`src/rtl/demux_pkg.sv`:
```
// Shared constants and types for the registered 1-to-2 demultiplexer.
package demux_pkg;
    localparam int DEMUX_WIDTH = 8;
    localparam int CNT_W       = 8;

    localparam logic SEL_CH1 = 1'b0;
    localparam logic SEL_CH2 = 1'b1;

    typedef enum logic {
        SLOT_EMPTY = 1'b0,
        SLOT_FULL  = 1'b1
    } slot_state_e;
endpackage

```
`src/rtl/demux_slot.sv`:
```
// One-entry holding buffer with valid/ready drain and same-cycle refill.
// The current slot state is exported on `state` for observation.
module demux_slot
    import demux_pkg::*;
#(
    parameter int W = DEMUX_WIDTH
) (
    input  logic         clk,
    input  logic         rst_n,
    input  logic         wr_en,
    input  logic [W-1:0] wr_data,
    input  logic         rd_ready,
    output logic         valid,
    output logic [W-1:0] data,
    output logic         can_accept,
    output slot_state_e  state
);
    slot_state_e  state_q, state_d;
    logic [W-1:0] data_q, data_d;

    always_comb begin
        state_d = state_q;
        data_d  = data_q;
        case (state_q)
            SLOT_EMPTY: begin
                if (wr_en) begin
                    state_d = SLOT_FULL;
                    data_d  = wr_data;
                end
            end
            SLOT_FULL: begin
                // A write into a full slot only happens when the word is leaving.
                if (rd_ready) begin
                    if (wr_en) begin
                        data_d = wr_data;
                    end else begin
                        state_d = SLOT_EMPTY;
                    end
                end
            end
            default: state_d = SLOT_EMPTY;
        endcase
    end

    always_ff @(posedge clk) begin
        if (!rst_n) begin
            state_q <= SLOT_EMPTY;
            data_q  <= '0;
        end else begin
            state_q <= state_d;
            data_q  <= data_d;
        end
    end

    assign valid      = (state_q == SLOT_FULL);
    assign data       = data_q;
    assign can_accept = (state_q == SLOT_EMPTY) || rd_ready;
    assign state      = state_q;
endmodule

```
`src/rtl/demux8bit2way_buf.sv`:
```
// Registered 1-to-2 demux: steers a tagged producer stream into two buffered channels.
// Optional per-channel acceptance counters when DEMUX_STATUS_EN is defined.
module demux8bit2way_buf
    import demux_pkg::*;
#(
    parameter int WIDTH = DEMUX_WIDTH
) (
    input  logic             clk,
    input  logic             rst_n,
    input  logic [WIDTH-1:0] in_data,
    input  logic             in_sel,
    input  logic             in_valid,
    output logic             in_ready,
    output logic [WIDTH-1:0] out1_data,
    output logic             out1_valid,
    input  logic             out1_ready,
    output logic [WIDTH-1:0] out2_data,
    output logic             out2_valid,
    input  logic             out2_ready
`ifdef DEMUX_STATUS_EN
    ,
    output logic [CNT_W-1:0] cnt1,
    output logic [CNT_W-1:0] cnt2
`endif
);
    // Handshake: a word moves on any cycle where valid && ready at the rising edge.
    // in_ready depends only on the addressed slot, never on in_valid.
    logic        acc1, acc2;
    logic        wr1, wr2;
    slot_state_e slot1_state, slot2_state;

    always_comb begin
        in_ready = (in_sel == SEL_CH1) ? acc1 : acc2;
        wr1      = in_valid && in_ready && (in_sel == SEL_CH1);
        wr2      = in_valid && in_ready && (in_sel == SEL_CH2);
    end

    demux_slot #(.W(WIDTH)) u_slot1 (
        .clk        (clk),
        .rst_n      (rst_n),
        .wr_en      (wr1),
        .wr_data    (in_data),
        .rd_ready   (out1_ready),
        .valid      (out1_valid),
        .data       (out1_data),
        .can_accept (acc1),
        .state      (slot1_state)
    );

    demux_slot #(.W(WIDTH)) u_slot2 (
        .clk        (clk),
        .rst_n      (rst_n),
        .wr_en      (wr2),
        .wr_data    (in_data),
        .rd_ready   (out2_ready),
        .valid      (out2_valid),
        .data       (out2_data),
        .can_accept (acc2),
        .state      (slot2_state)
    );

`ifdef DEMUX_STATUS_EN
    localparam logic [CNT_W-1:0] CNT_MAX = {CNT_W{1'b1}};
    logic [CNT_W-1:0] cnt1_q, cnt1_d, cnt2_q, cnt2_d;

    // Counters saturate rather than wrap so a stuck-high value means "many".
    always_comb begin
        cnt1_d = cnt1_q;
        cnt2_d = cnt2_q;
        if (wr1 && (cnt1_q != CNT_MAX)) cnt1_d = cnt1_q + 1'b1;
        if (wr2 && (cnt2_q != CNT_MAX)) cnt2_d = cnt2_q + 1'b1;
    end

    always_ff @(posedge clk) begin
        if (!rst_n) begin
            cnt1_q <= '0;
            cnt2_q <= '0;
        end else begin
            cnt1_q <= cnt1_d;
            cnt2_q <= cnt2_d;
        end
    end

    assign cnt1 = cnt1_q;
    assign cnt2 = cnt2_q;
`endif
endmodule

```
`config.mk`:
```
export PLATFORM = ihp-sg13g2
export DESIGN_NAME = demux8bit2way_buf
export DESIGN_NICKNAME = d
export VERILOG_FILES = /design/src/rtl/demux_pkg.sv /design/src/rtl/demux_slot.sv /design/src/rtl/demux8bit2way_buf.sv
export SDC_FILE = /design/constraint.sdc
export NUM_CORES = 1
export LEC_CHECK = 0
export BUFFER_PORTS_ARGS = -buffer_cell sg13g2_buf_2
export CAP_MARGIN = 0
export CELL_PAD_IN_SITES_DETAIL_PLACEMENT = 1
export CELL_PAD_IN_SITES_GLOBAL_PLACEMENT = 2
export CORE_UTILIZATION = 35
export DETAILED_ROUTE_END_ITERATION = 16
export GPL_TIMING_DRIVEN = 0
export HOLD_SLACK_MARGIN = 0.06
export PLACE_DENSITY_LB_ADDON = 0.1
export SYNTH_ARGS = -nofsm -noshare
export SYNTH_HDL_FRONTEND = slang
export SYNTH_HIERARCHICAL = 1
export SYNTH_SLANG_ARGS = --single-unit
```
`constraint.sdc`:
```
create_clock -name clk -period 3.7 [get_ports clk]
set_clock_uncertainty 0.2 [all_clocks]
set_input_delay 0.37 -clock clk [delete_from_list [all_inputs] [get_ports clk]]
set_output_delay 0.37 -clock clk [all_outputs]
set_load 0.03 [all_outputs]
```
==> summary.md, run 1 <==
| Metric | Value |
|---|---|
| Critical path's slowest cell | buf_1 |
| Vias in the first global route | about 900 |
| Worst Path Arrival | roughly 1.1 ns |
| Drt drc | 0 |
| Num CTS Buffers | 5 |
| GPL Wtd Cong | a little over 0.5 |
| Hold buffers post-CTS | 0 |
| Number of I/O port buffers | 31 |
| Drt first pass iters | 4 |
| Cell repeated most along the worst path | buf_2 |
| Congestion Overflow GR | 0 |
| # IOs | 33 |
| Lkg Pwr | ~140 nW |
| Post-synthesis mux area share | 0 |
| Fill cells | 319 |
| Crit Reg-Reg Startpoint | u_slot1/state |
| Initial drt markers | 42 |
| Pins Over Slew Limit | 0 |
| Main combinational cell family by area after synthesis | simple AND/OR/NAND/NOR gates |
| Effective utilization at floorplan | 0.376 |
| Max-fanout violation count | 0 |
| Top cell type's share of synthesized area | 0.535 |
| All-Layer GR Usage | 0.0504 |
| N_taps | 0 |
| Synthesized area per cell | approximately 18 um2 |
| Die area | approximately 11000 um2 |
| Unrepaired setup endpoints after global routing | no |
| Final critical-path required period | around 1.6 ns |
| Setup repair bufs after CTS | 0 |
| Worst vdd ir | between 1.5 and 2 mV |
| WHS Path Cells | 2 |
| Setup crit start kind | input port |
| Fraction of layout cells with a size suffix above 1 | 0.309 |
| Status | completed |
| Seq/Total Area, Yosys | 0.535 |
| FF-to-FF setup slack | approximately 2.1 ns |
| NumNets Final | around 170 |
| Top Layer Used | Metal4 |
| Yosys warns | 5 |
| Metal4 WL | around 31 um |
| Setup TNS | 0 ns |
| Clock Tree Buf Depth | 2 |
| Final wirelength | 3430 um |
| Slew HR | 0.938 |
| WL/cell | 22.6 um |
| Slew @ Worst Pin | between 0.15 and 0.2 ns |
| Ys flop type | dfrbpq_1 |
| Worst-Skew Late Latency | roughly 0.19 ns |
| CP Capture Type | primary output |
| Compound-Gate Fraction of Synth Area | 0.0958 |
| P&R area growth vs syn | 30.2% |
| Vias per inst | about 5.2 |
| Crit-path cells | buf_2 -> nand2b_1 -> buf_4 -> buf_1 -> nor2b_2 -> a21o_1 -> buf_2 |
| Chip height | around 100 um |
| Design Area, Final | about 2100 um2 |
| Vias | between 700 and 800 |
| Die X | between 100 and 150 um |
| Core box area | between 4000 and 5000 um2 |
| Yosys top cell by area | dfrbpq_1 |
| Placed instance area | around 2100 um2 |
| Initial antenna violation count | 0 |
| Worst reg2reg path depth | 10 |
| H-tree lvl count | 2 |
| Count of final hold-check violations | 0 |
| Clock root buffer | buf_2 |
| Seq cells post-synth | 18 |
| First-pass GRT wire length | between 5000 and 6000 um |
| Number of diodes | 0 |
| CTS tree | built |
| Hold endpoint | u_slot1/data[3] |
| Tcrit/Tclk final | 0.446 |
| Final Setup Violations | 0 |
| Max Cap Viol | 0 |
| WS Path Type | in2out |
| HP Start | u_slot1/data[3] |
| XOR/XNOR Fraction of Synth Area | 0 |
| Detail Route Antenna Nets | 0 |
| Routed wl Metal3 | 1570 um |
| PwrDens | between 150 and 200 nW/um2 |
| Simple-gate share of the synthesized area | 0.241 |
| Gate count of the mapped netlist | 92 |
| Peak Freq | 606 MHz |
| Mapped Area | 1650 um2 |
| Largest net degree at the start of global routing | 9 |
| Detailed placement HPWL | roughly 2900 um |
| Post-synth top cells | dfrbpq_1, nand2_1, nand4_1, o21ai_1, buf_4 |
| Sink Count | 18 |
| CP max FO | 8 |
| Number of gates resized after CTS | 0 |
| DRT Metal2 WL | between 1500 and 2000 um |
| Yosys cell types | 13 |
| Hold/Removal Path Class | reg2reg |
| Clk pin slew, worst setup/hold paths | approximately 0.050 ns |
| Most frequent cell after synthesis | dfrbpq_1 |
| Reg2reg end | u_slot1/data[6] |
| Worst EP required | about 3.1 ns |
| Synth area leaders | dfrbpq_1, nand4_1, o21ai_1 |
| Max incr delay on CP | around 0.15 ns |
| FP Rows | 17 |
==> worst max path at each step <==
stage	start	end	slack (ns)	cells after the start
6_report	out1_ready	in_ready	2.05	7
5_1_grt	out1_ready	u_slot1/data[2]	1.95	11
4_1_cts	out1_ready	in_ready	2.05	7
3_5_place_dp	out1_ready	u_slot1/data[6]	1.84	11
3_3_place_gp	out1_ready	u_slot1/data[4]	2.19	9
2_1_floorplan	out1_ready	u_slot1/data[0]	2.31	8
==> cells in the final DEF, fill, tap and decap left out <==
cell      count
and2_1        5
dfrbpq_1     18
buf_1         8
buf_2        36
a21o_1        1
nand4_1      16
and3_1        1
inv_1         2
nand2_1      16
buf_8         4
nor2b_2       1
nand2b_1      4
buf_4         6
o21ai_1      16
tiehi        18
==> cells by family after synthesis <==
logic type / count (synthesis)
AND/OR/NAND/NOR: 43
other: 2
buffers and inverters: 12
AO/OA/AOI/OAI: 17
flip-flops: 18
==> routing by layer <==
layer / GRT usage / up-vias
Metal1: - / 432
Metal2: 0.125 / 342
Metal3: 0.0818 / 12
Metal4: 0 / 0
Metal5: 0 / -
==> through the flow <==
step	utilization	worst slack (ns)	total power [W]	instances	hold WS, ns
after floorplan	-	2.31	0.000312	108	0.160
after global placement	0.467	2.19	0.000329	139	0.0827
after detailed placement	0.477	1.84	0.000331	145	0.0860
after CTS	0.490	2.05	0.000403	152	0.101
after global routing	0.490	1.95	0.000415	152	0.118
final	0.490	2.05	0.000398	152	0.0955
==> layout make-up <==
class,count,area [um2],area share
sequential,18,882,0.411
buffer,12,196,0.0914
clock inverter,2,10.9,0.00508
multi-input combinational,60,555,0.259
timing repair buffer,37,325,0.151
tie,18,131,0.0609
clock buffer,5,45.4,0.0212
==> state kept, by name (all words and copies together), names as in the netlist <==
register       count
u_slot1/data       8
u_slot1/state      1
u_slot2/data       8
u_slot2/state      1
==> where the power goes <==
group | switching (W) | internal [W]
Combinational | 0.0000286 | 0.0000215
Clock | 0.0000434 | 0.0000285
Sequential | 0.00000260 | 0.000273
Total | 0.0000747 | 0.000323
==> critical path, delay by kind of cell <==
| kind | cells | cell delay (ns) |
|---|---|---|
| buf+inv | 4 | 0.40 |
| simple gates | 2 | 0.22 |
| compound gates | 1 | 0.07 |
No activity file was read; power rests on OpenSTA's default activity.
==> run 2, diff against run 1 <==
CORE_UTILIZATION = 29   (was 35)
clock period = 1.5 ns   (was 3.7 ns; I/O delays follow)
==> run 2 against run 1 <==
  * Cell area grew 10%
  * Largest cell class unchanged
  * Combinational power grew to 2.9 times the previous value
  * Core utilization decreased by 5.1 points
  * Highest routed layer unchanged
  * Critical endpoint is now u_slot2/data[6]
  * Total power grew to 2.7 times the previous value
  * Clock power increased to 3.3 times the previous value
  * Sequential power increased by 150%
  * Die area rose by 13%
  * First-iteration DRC count fell by 7.1%
  * Largest power group unchanged
  * Via count increased by 1.1%
==> summary.md, run 2 (synthesized netlist as in run 1, its figures left out) <==
| Metric | Value |
|---|---|
| Placed instance area | 2090 um2 (unchanged) |
| P&R area growth vs syn | 43.3% (was 30.2%) |
| Slew @ Worst Pin | 0.165 ns (was 0.154 ns) |
| Final Setup Violations | 0 (unchanged) |
| Setup repair bufs after CTS | 0 (unchanged) |
| Final critical-path required period | approximately 1.4 ns |
| Detailed placement HPWL | 2970 um (was 2880 um) |
| Fraction of layout cells with a size suffix above 1 | 0.317 (was 0.309) |
| Sink Count | 18 (unchanged) |
| Status | completed (unchanged) |
| Worst vdd ir | 3.04 mV (was 1.80 mV) |
| Max Cap Viol | 0 (unchanged) |
| Fin worst setup slack | 0.119 ns (was 2.05 ns) |
| Commonest non-fill, non-tap cell in the layout | buf_2 (unchanged) |
| Core box area | 5380 um2 (was 4380 um2) |
| Pins Over Slew Limit | 0 (unchanged) |
| Setup TNS | 0 ns (unchanged) |
| NumNets Final | 175 (was 166) |
| H-tree lvl count | 2 (unchanged) |
| Final wirelength | 3660 um (was 3430 um) |
| First-pass GRT wire length | 6000 um (was 5700 um) |
| Worst EP required | 1.37 ns (was 3.13 ns) |
| Max-fanout violation count | 0 (unchanged) |
| WS Path Type | reg2reg (was in2out) |
| Die area | 12200 um2 (was 10700 um2) |
| GPL Wtd Cong | 0.495 (was 0.514) |
| FP Rows | 19 (was 17) |
| Most frequent cells in the layout | buf_2, dfrbpq_1, tiehi (unchanged) |
| N_taps | 0 (unchanged) |
| Count of final hold-check violations | 0 (unchanged) |
| Num CTS Buffers | 5 (unchanged) |
| CP Capture Type | flop (was primary output) |
| Placed Cells | 145 (unchanged) |
| Largest net degree at the start of global routing | 9 (unchanged) |
| Tcrit/Tclk final | 0.920 |
| Effective utilization at floorplan | 0.306 (was 0.376) |
| Clock Tree Buf Depth | 2 (unchanged) |
| Worst-Skew Late Latency | 0.19 ns (about the same) |
| Crit Reg-Reg Startpoint | u_slot2/state (was u_slot1/state) |
| Chip height | 110 um (was 104 um) |
| Reg2reg end | u_slot2/data[6] (was u_slot1/data[6]) |
| Drt first pass iters | 4 (unchanged) |
| Initial antenna violation count | 0 (unchanged) |
| All-Layer GR Usage | 0.0457 (was 0.0504) |
| Worst reg2reg path depth | 9 (was 10) |
| FF-to-FF setup slack | 0.12 ns (was 2.11 ns) |
| Setup crit start kind | flop (was input port) |
| Worst slack at placement | -0.136 ns (was 1.84 ns) |
| Design Area, Final | 2360 um2 (was 2140 um2) |
| PwrDens | 452 nW/um2 (was 186 nW/um2) |
| Lkg Pwr | 192 nW (was 135 nW) |
| Die X | 110 um (was 104 um) |
| Vias in the first global route | 937 (was 893) |
| Vias per inst | 4.94 (was 5.17) |
| Setup crit start | u_slot2/state (was out1_ready) |
| Detail Route Antenna Nets | 0 (unchanged) |
| Unrepaired setup endpoints after global routing | no (unchanged) |
| # IOs | 33 (unchanged) |
| Clk pin slew, worst setup/hold paths | 0.04 ns (was 0.05 ns) |
| WL/cell | 22.7 um (was 22.6 um) |
| Initial drt markers | 39 (was 42) |
| Drt drc | 0 (unchanged) |
| Hold/Removal Path Class | reg2reg (unchanged) |
| Critical path endpoint | u_slot2/data[6] (was in_ready) |
| CP max FO | 8 (unchanged) |
| CTS tree | built (unchanged) |
| Peak Freq | ~720 MHz |
| Slew HR | 0.934 (was 0.938) |
| Vias | 795 (was 786) |
| Number of I/O port buffers | 31 (unchanged) |
| Clock root buffer | buf_4 (was buf_2) |
| Layout Cells excl Fill | 161 (was 152) |
| Congestion Overflow GR | 0 (unchanged) |
| Number of diodes | 0 (unchanged) |
| Worst Path Arrival | 1.25 ns (was 1.08 ns) |
==> run 2: changes by cell type in the layout (fill, tap and decap cells not counted), sizes merged <==
cell / before / now
dlygate4sd3: 0 / 9
==> run 2: cell type report <==
type | count | area (um2)
repair buffers | 46 | 504
clock inverters | 2 | 10.9
tie cells | 18 | 131
clock buffers | 5 | 72.6
plain buffers | 12 | 205
flip-flops and latches | 18 | 882
fillers | 376 | 3020
multi-input cells | 60 | 555
==> run 2: worst min-delay path by stage <==
| stage | startpoint | endpoint | cells past startpoint |
|---|---|---|---|
| finish | u_slot1/data[7] | u_slot1/data[7] | 2 |
| CTS | in_valid | u_slot1/data[6] | 5 |
| floorplan | in_data[0] | u_slot1/data[0] | 2 |
| global route | u_slot1/data[6] | u_slot1/data[6] | 2 |
| detailed placement | u_slot2/data[2] | u_slot2/data[2] | 2 |
| global placement | u_slot1/data[1] | u_slot1/data[1] | 2 |
==> run 2: report_power, final <==
part	switching, W	internal (W)
Sequential	0.00000683	0.000677
Combinational	0.0000751	0.0000702
Clock	0.000112	0.000126
==> run 2: stage by stage <==
stage	hold slack (ns)	total power [W]	utilization
6_report	0.0958	0.00107	0.439
5_1_grt	0.110	0.00112	0.439
4_1_cts	0.0938	0.00108	0.432
3_5_place_dp	0.0840	0.000818	0.388
3_3_place_gp	0.0835	0.000813	0.380
2_1_floorplan	0.0506	0.000770	-
==> run 2: repair_timing <==
item                       4_1_cts  5_1_grt
setup endpoints to repair       16       16
pin swaps                        0        1
gates resized for setup          3        6
hold endpoints to repair        16        0
hold buffers                     9        0
==> run 2: worst max-delay path: stages, from the launching register on <==
cell and delay, ns:
dfrbpq_1 0.18, nand2b_1 0.05, buf_4 0.10, buf_4 0.11
and3_1 0.13, buf_8 0.08, buf_2 0.11, and2_1 0.10
buf_4 0.11, o21ai_1 0.07
==> run 2: routing by layer <==
layer   GRT usage  wire [um]  vias up
Metal5          0          0        -
Metal3     0.0728       1680        6
Metal2      0.116       1960      337
Metal1          -          -      452
Metal4          0         25        0
==> run 3, diff against run 2 <==
RECOVER_POWER = 50   (was unset)
==> run 3 against run 2 <==
  * Via count is 1.1% lower
  * Die area unchanged
  * Sequential power about the same
  * First-iteration DRC count decreased by 15%
  * Flip-flop and latch count is the same
  * Largest cell class unchanged
==> summary.md, run 3 (synthesized netlist as in run 1, its figures left out) <==
| Metric | Value |
|---|---|
| Clock root buffer | buf_4 (unchanged) |
| Vias in the first global route | 937 (unchanged) |
| Vias per inst | 4.88 (was 4.94) |
| Detailed placement HPWL | 2970 um (unchanged) |
| Detail Route Antenna Nets | 0 (unchanged) |
| Max-fanout violation count | 0 (unchanged) |
| Setup crit start kind | flop (unchanged) |
| Max Cap Viol | 0 (unchanged) |
| Die area | 12200 um2 (unchanged) |
| CP Capture Type | flop (unchanged) |
| CP max FO | 8 (unchanged) |
| Core box area | 5380 um2 (unchanged) |
| Num CTS Buffers | 5 (unchanged) |
| Count of final hold-check violations | 0 (unchanged) |
| FF-to-FF setup slack | 0.12 ns (about the same) |
| Final Core Density | 0.433 (was 0.439) |
| First-pass GRT wire length | 6000 um (unchanged) |
| FP Rows | 19 (unchanged) |
| Initial drt markers | 33 (was 39) |
| Commonest non-fill, non-tap cell in the layout | buf_1 (was buf_2) |
| Vias | 786 (was 795) |
| Worst vdd ir | 2.70 mV (was 3.04 mV) |
| Largest net degree at the start of global routing | 9 (unchanged) |
| Final Setup Violations | 0 (unchanged) |
| Max incr delay on CP | 0.18 ns (about the same) |
| Slew HR | 0.936 (was 0.934) |
| Clk pin slew, worst setup/hold paths | 0.04 ns (about the same) |
| Worst reg2reg path depth | 10 (was 9) |
| Crit Reg-Reg Startpoint | u_slot1/state (was u_slot2/state) |
| CTS tree | built (unchanged) |
| Tcrit/Tclk final | 0.917 (was 0.920) |
| Effective utilization at floorplan | 0.306 (unchanged) |
| Sink Count | 18 (unchanged) |
| Worst path top cell family by delay | buffers and inverters (unchanged) |
| Placed instance area | 2090 um2 (unchanged) |
| DRT Metal2 WL | 1940 um (was 1960 um) |
| N_taps | 0 (unchanged) |
| Worst Path Arrival | 1.25 ns (about the same) |
| WS Path Type | reg2reg (unchanged) |
| Final wirelength | 3630 um (was 3660 um) |
| Status | completed (unchanged) |
| GPL Wtd Cong | 0.495 (unchanged) |
| All-Layer GR Usage | 0.0457 (unchanged) |
| Clock Tree Buf Depth | 2 (unchanged) |
| Number of diodes | 0 (unchanged) |
| Hold/Removal Path Class | reg2reg (unchanged) |
| Drt first pass iters | 4 (unchanged) |
| Worst EP required | 1.37 ns (about the same) |
| Unrepaired setup endpoints after global routing | no (unchanged) |
| Metal4 WL | 15 um (was 25 um) |
| Crit-path cells | nand2b_1 -> buf_4 -> buf_8 -> nor2b_2 -> and2_1 -> buf_8 -> buf_4 -> and2_1 -> buf_8 -> o21ai_1 (was nand2b_1 -> buf_4 -> buf_4 -> and3_1 -> buf_8 -> buf_2 -> and2_1 -> buf_4 -> o21ai_1) |
| Peak Freq | 727 MHz (was 724 MHz) |
| Pins Over Slew Limit | 0 (unchanged) |
| Worst slack at placement | -0.136 ns (unchanged) |
| Congestion Overflow GR | 0 (unchanged) |
| PwrDens | 456 nW/um2 (was 452 nW/um2) |
| Cell repeated most along the worst path | buf_8 (was buf_4) |
| Most frequent cells in the layout | buf_1, dfrbpq_1, tiehi (was buf_2, dfrbpq_1, tiehi) |
| Routed wl Metal3 | 1670 um (was 1680 um) |
| Reg2reg end | u_slot1/data[2] (was u_slot2/data[6]) |
| HP Start | u_slot1/data[7] (unchanged) |
| Number of I/O port buffers | 31 (unchanged) |
| Fraction of layout cells with a size suffix above 1 | 0.205 (was 0.317) |
| Drt drc | 0 (unchanged) |
| Initial antenna violation count | 0 (unchanged) |
| Worst-Skew Late Latency | 0.19 ns (about the same) |
| Die X | 110 um (unchanged) |
| Chip height | 110 um (unchanged) |
| # IOs | 33 (unchanged) |
| H-tree lvl count | 2 (unchanged) |
| WHS Path Cells | 2 (unchanged) |
| P&R area growth vs syn | 41.3% (was 43.3%) |
| Setup repair bufs after CTS | 0 (unchanged) |
| Hold endpoint | u_slot1/data[7] (unchanged) |
| Final critical-path required period | 1.38 ns (about the same) |
| WL/cell | 22.5 um (was 22.7 um) |
| Min Hold Slack | 0.0945 ns (was 0.0958 ns) |
| NumNets Final | 175 (unchanged) |
| Fin worst setup slack | 0.124 ns (was 0.119 ns) |
| Design Area, Final | 2330 um2 (was 2360 um2) |
| Critical path's slowest cell | dfrbpq_1 (unchanged) |
| CP Buf/Inv Count | 5 (unchanged) |
| Total power | 0.00106 W (was 0.00107 W) |
| Slew @ Worst Pin | 0.160 ns (was 0.165 ns) |
| Lkg Pwr | 192 nW (about the same) |
run 3: cell count changes in the layout (fill, tap and decap cells not counted):
cell / delta
buf_1: +18
buf_2: -18
run 3: worst max path at each step:
stage | from | endpoint | slack, ns | cells past startpoint
after global routing | u_slot2/state | u_slot2/data[1] | 0.02 | 9
after detailed placement | out1_ready | u_slot1/data[1] | -0.14 | 11
after CTS | u_slot1/state | u_slot1/data[2] | 0.02 | 10
after global placement | out1_ready | u_slot1/data[2] | 0.20 | 9
final | u_slot1/state | u_slot1/data[2] | 0.12 | 10
after floorplan | out1_ready | u_slot1/data[0] | 0.33 | 8
run 3: final cells by class:
cell class | instances | area [um2]
tie | 18 | 131
timing repair buffer | 46 | 472
clock buffer | 5 | 72.6
sequential | 18 | 882
fill | 381 | 3050
clock inverter | 2 | 10.9
multi-input combinational | 60 | 555
buffer | 12 | 205
run 3: timing repair:
action | in CTS | in global routing
gates cloned | 0 | 0
hold endpoints to repair | 16 | 0
hold buffers | 9 | 0
gates resized for setup | 3 | 6
endpoints found under the setup margin | 16 | 16
pin swaps | 0 | 1
run 3: per-layer routing:
metal,vias up,part of all wire,track usage
Metal1,452,-,-
Metal2,332,0.54,0.116
Metal3,2,0.46,0.0728
Metal4,0,0.0041,0
Metal5,-,0,0
run 3: through the flow:
stage               cells  setup TNS [ns]
floorplan             108               0
global placement      139               0
detailed placement    145           -1.68
CTS                   161               0
global route          161               0
finish                161               0
run 3: where the power goes:
part | total (W) | internal [W] | switching, W
Combinational | 0.000140 | 0.0000654 | 0.0000746
Sequential | 0.000684 | 0.000677 | 0.00000638
Clock | 0.000238 | 0.000126 | 0.000111
run 3: tightest hold or removal path: stages (launching register included):
cell      delay (ns)
dfrbpq_1        0.18
nand2_1         0.04
o21ai_1         0.05
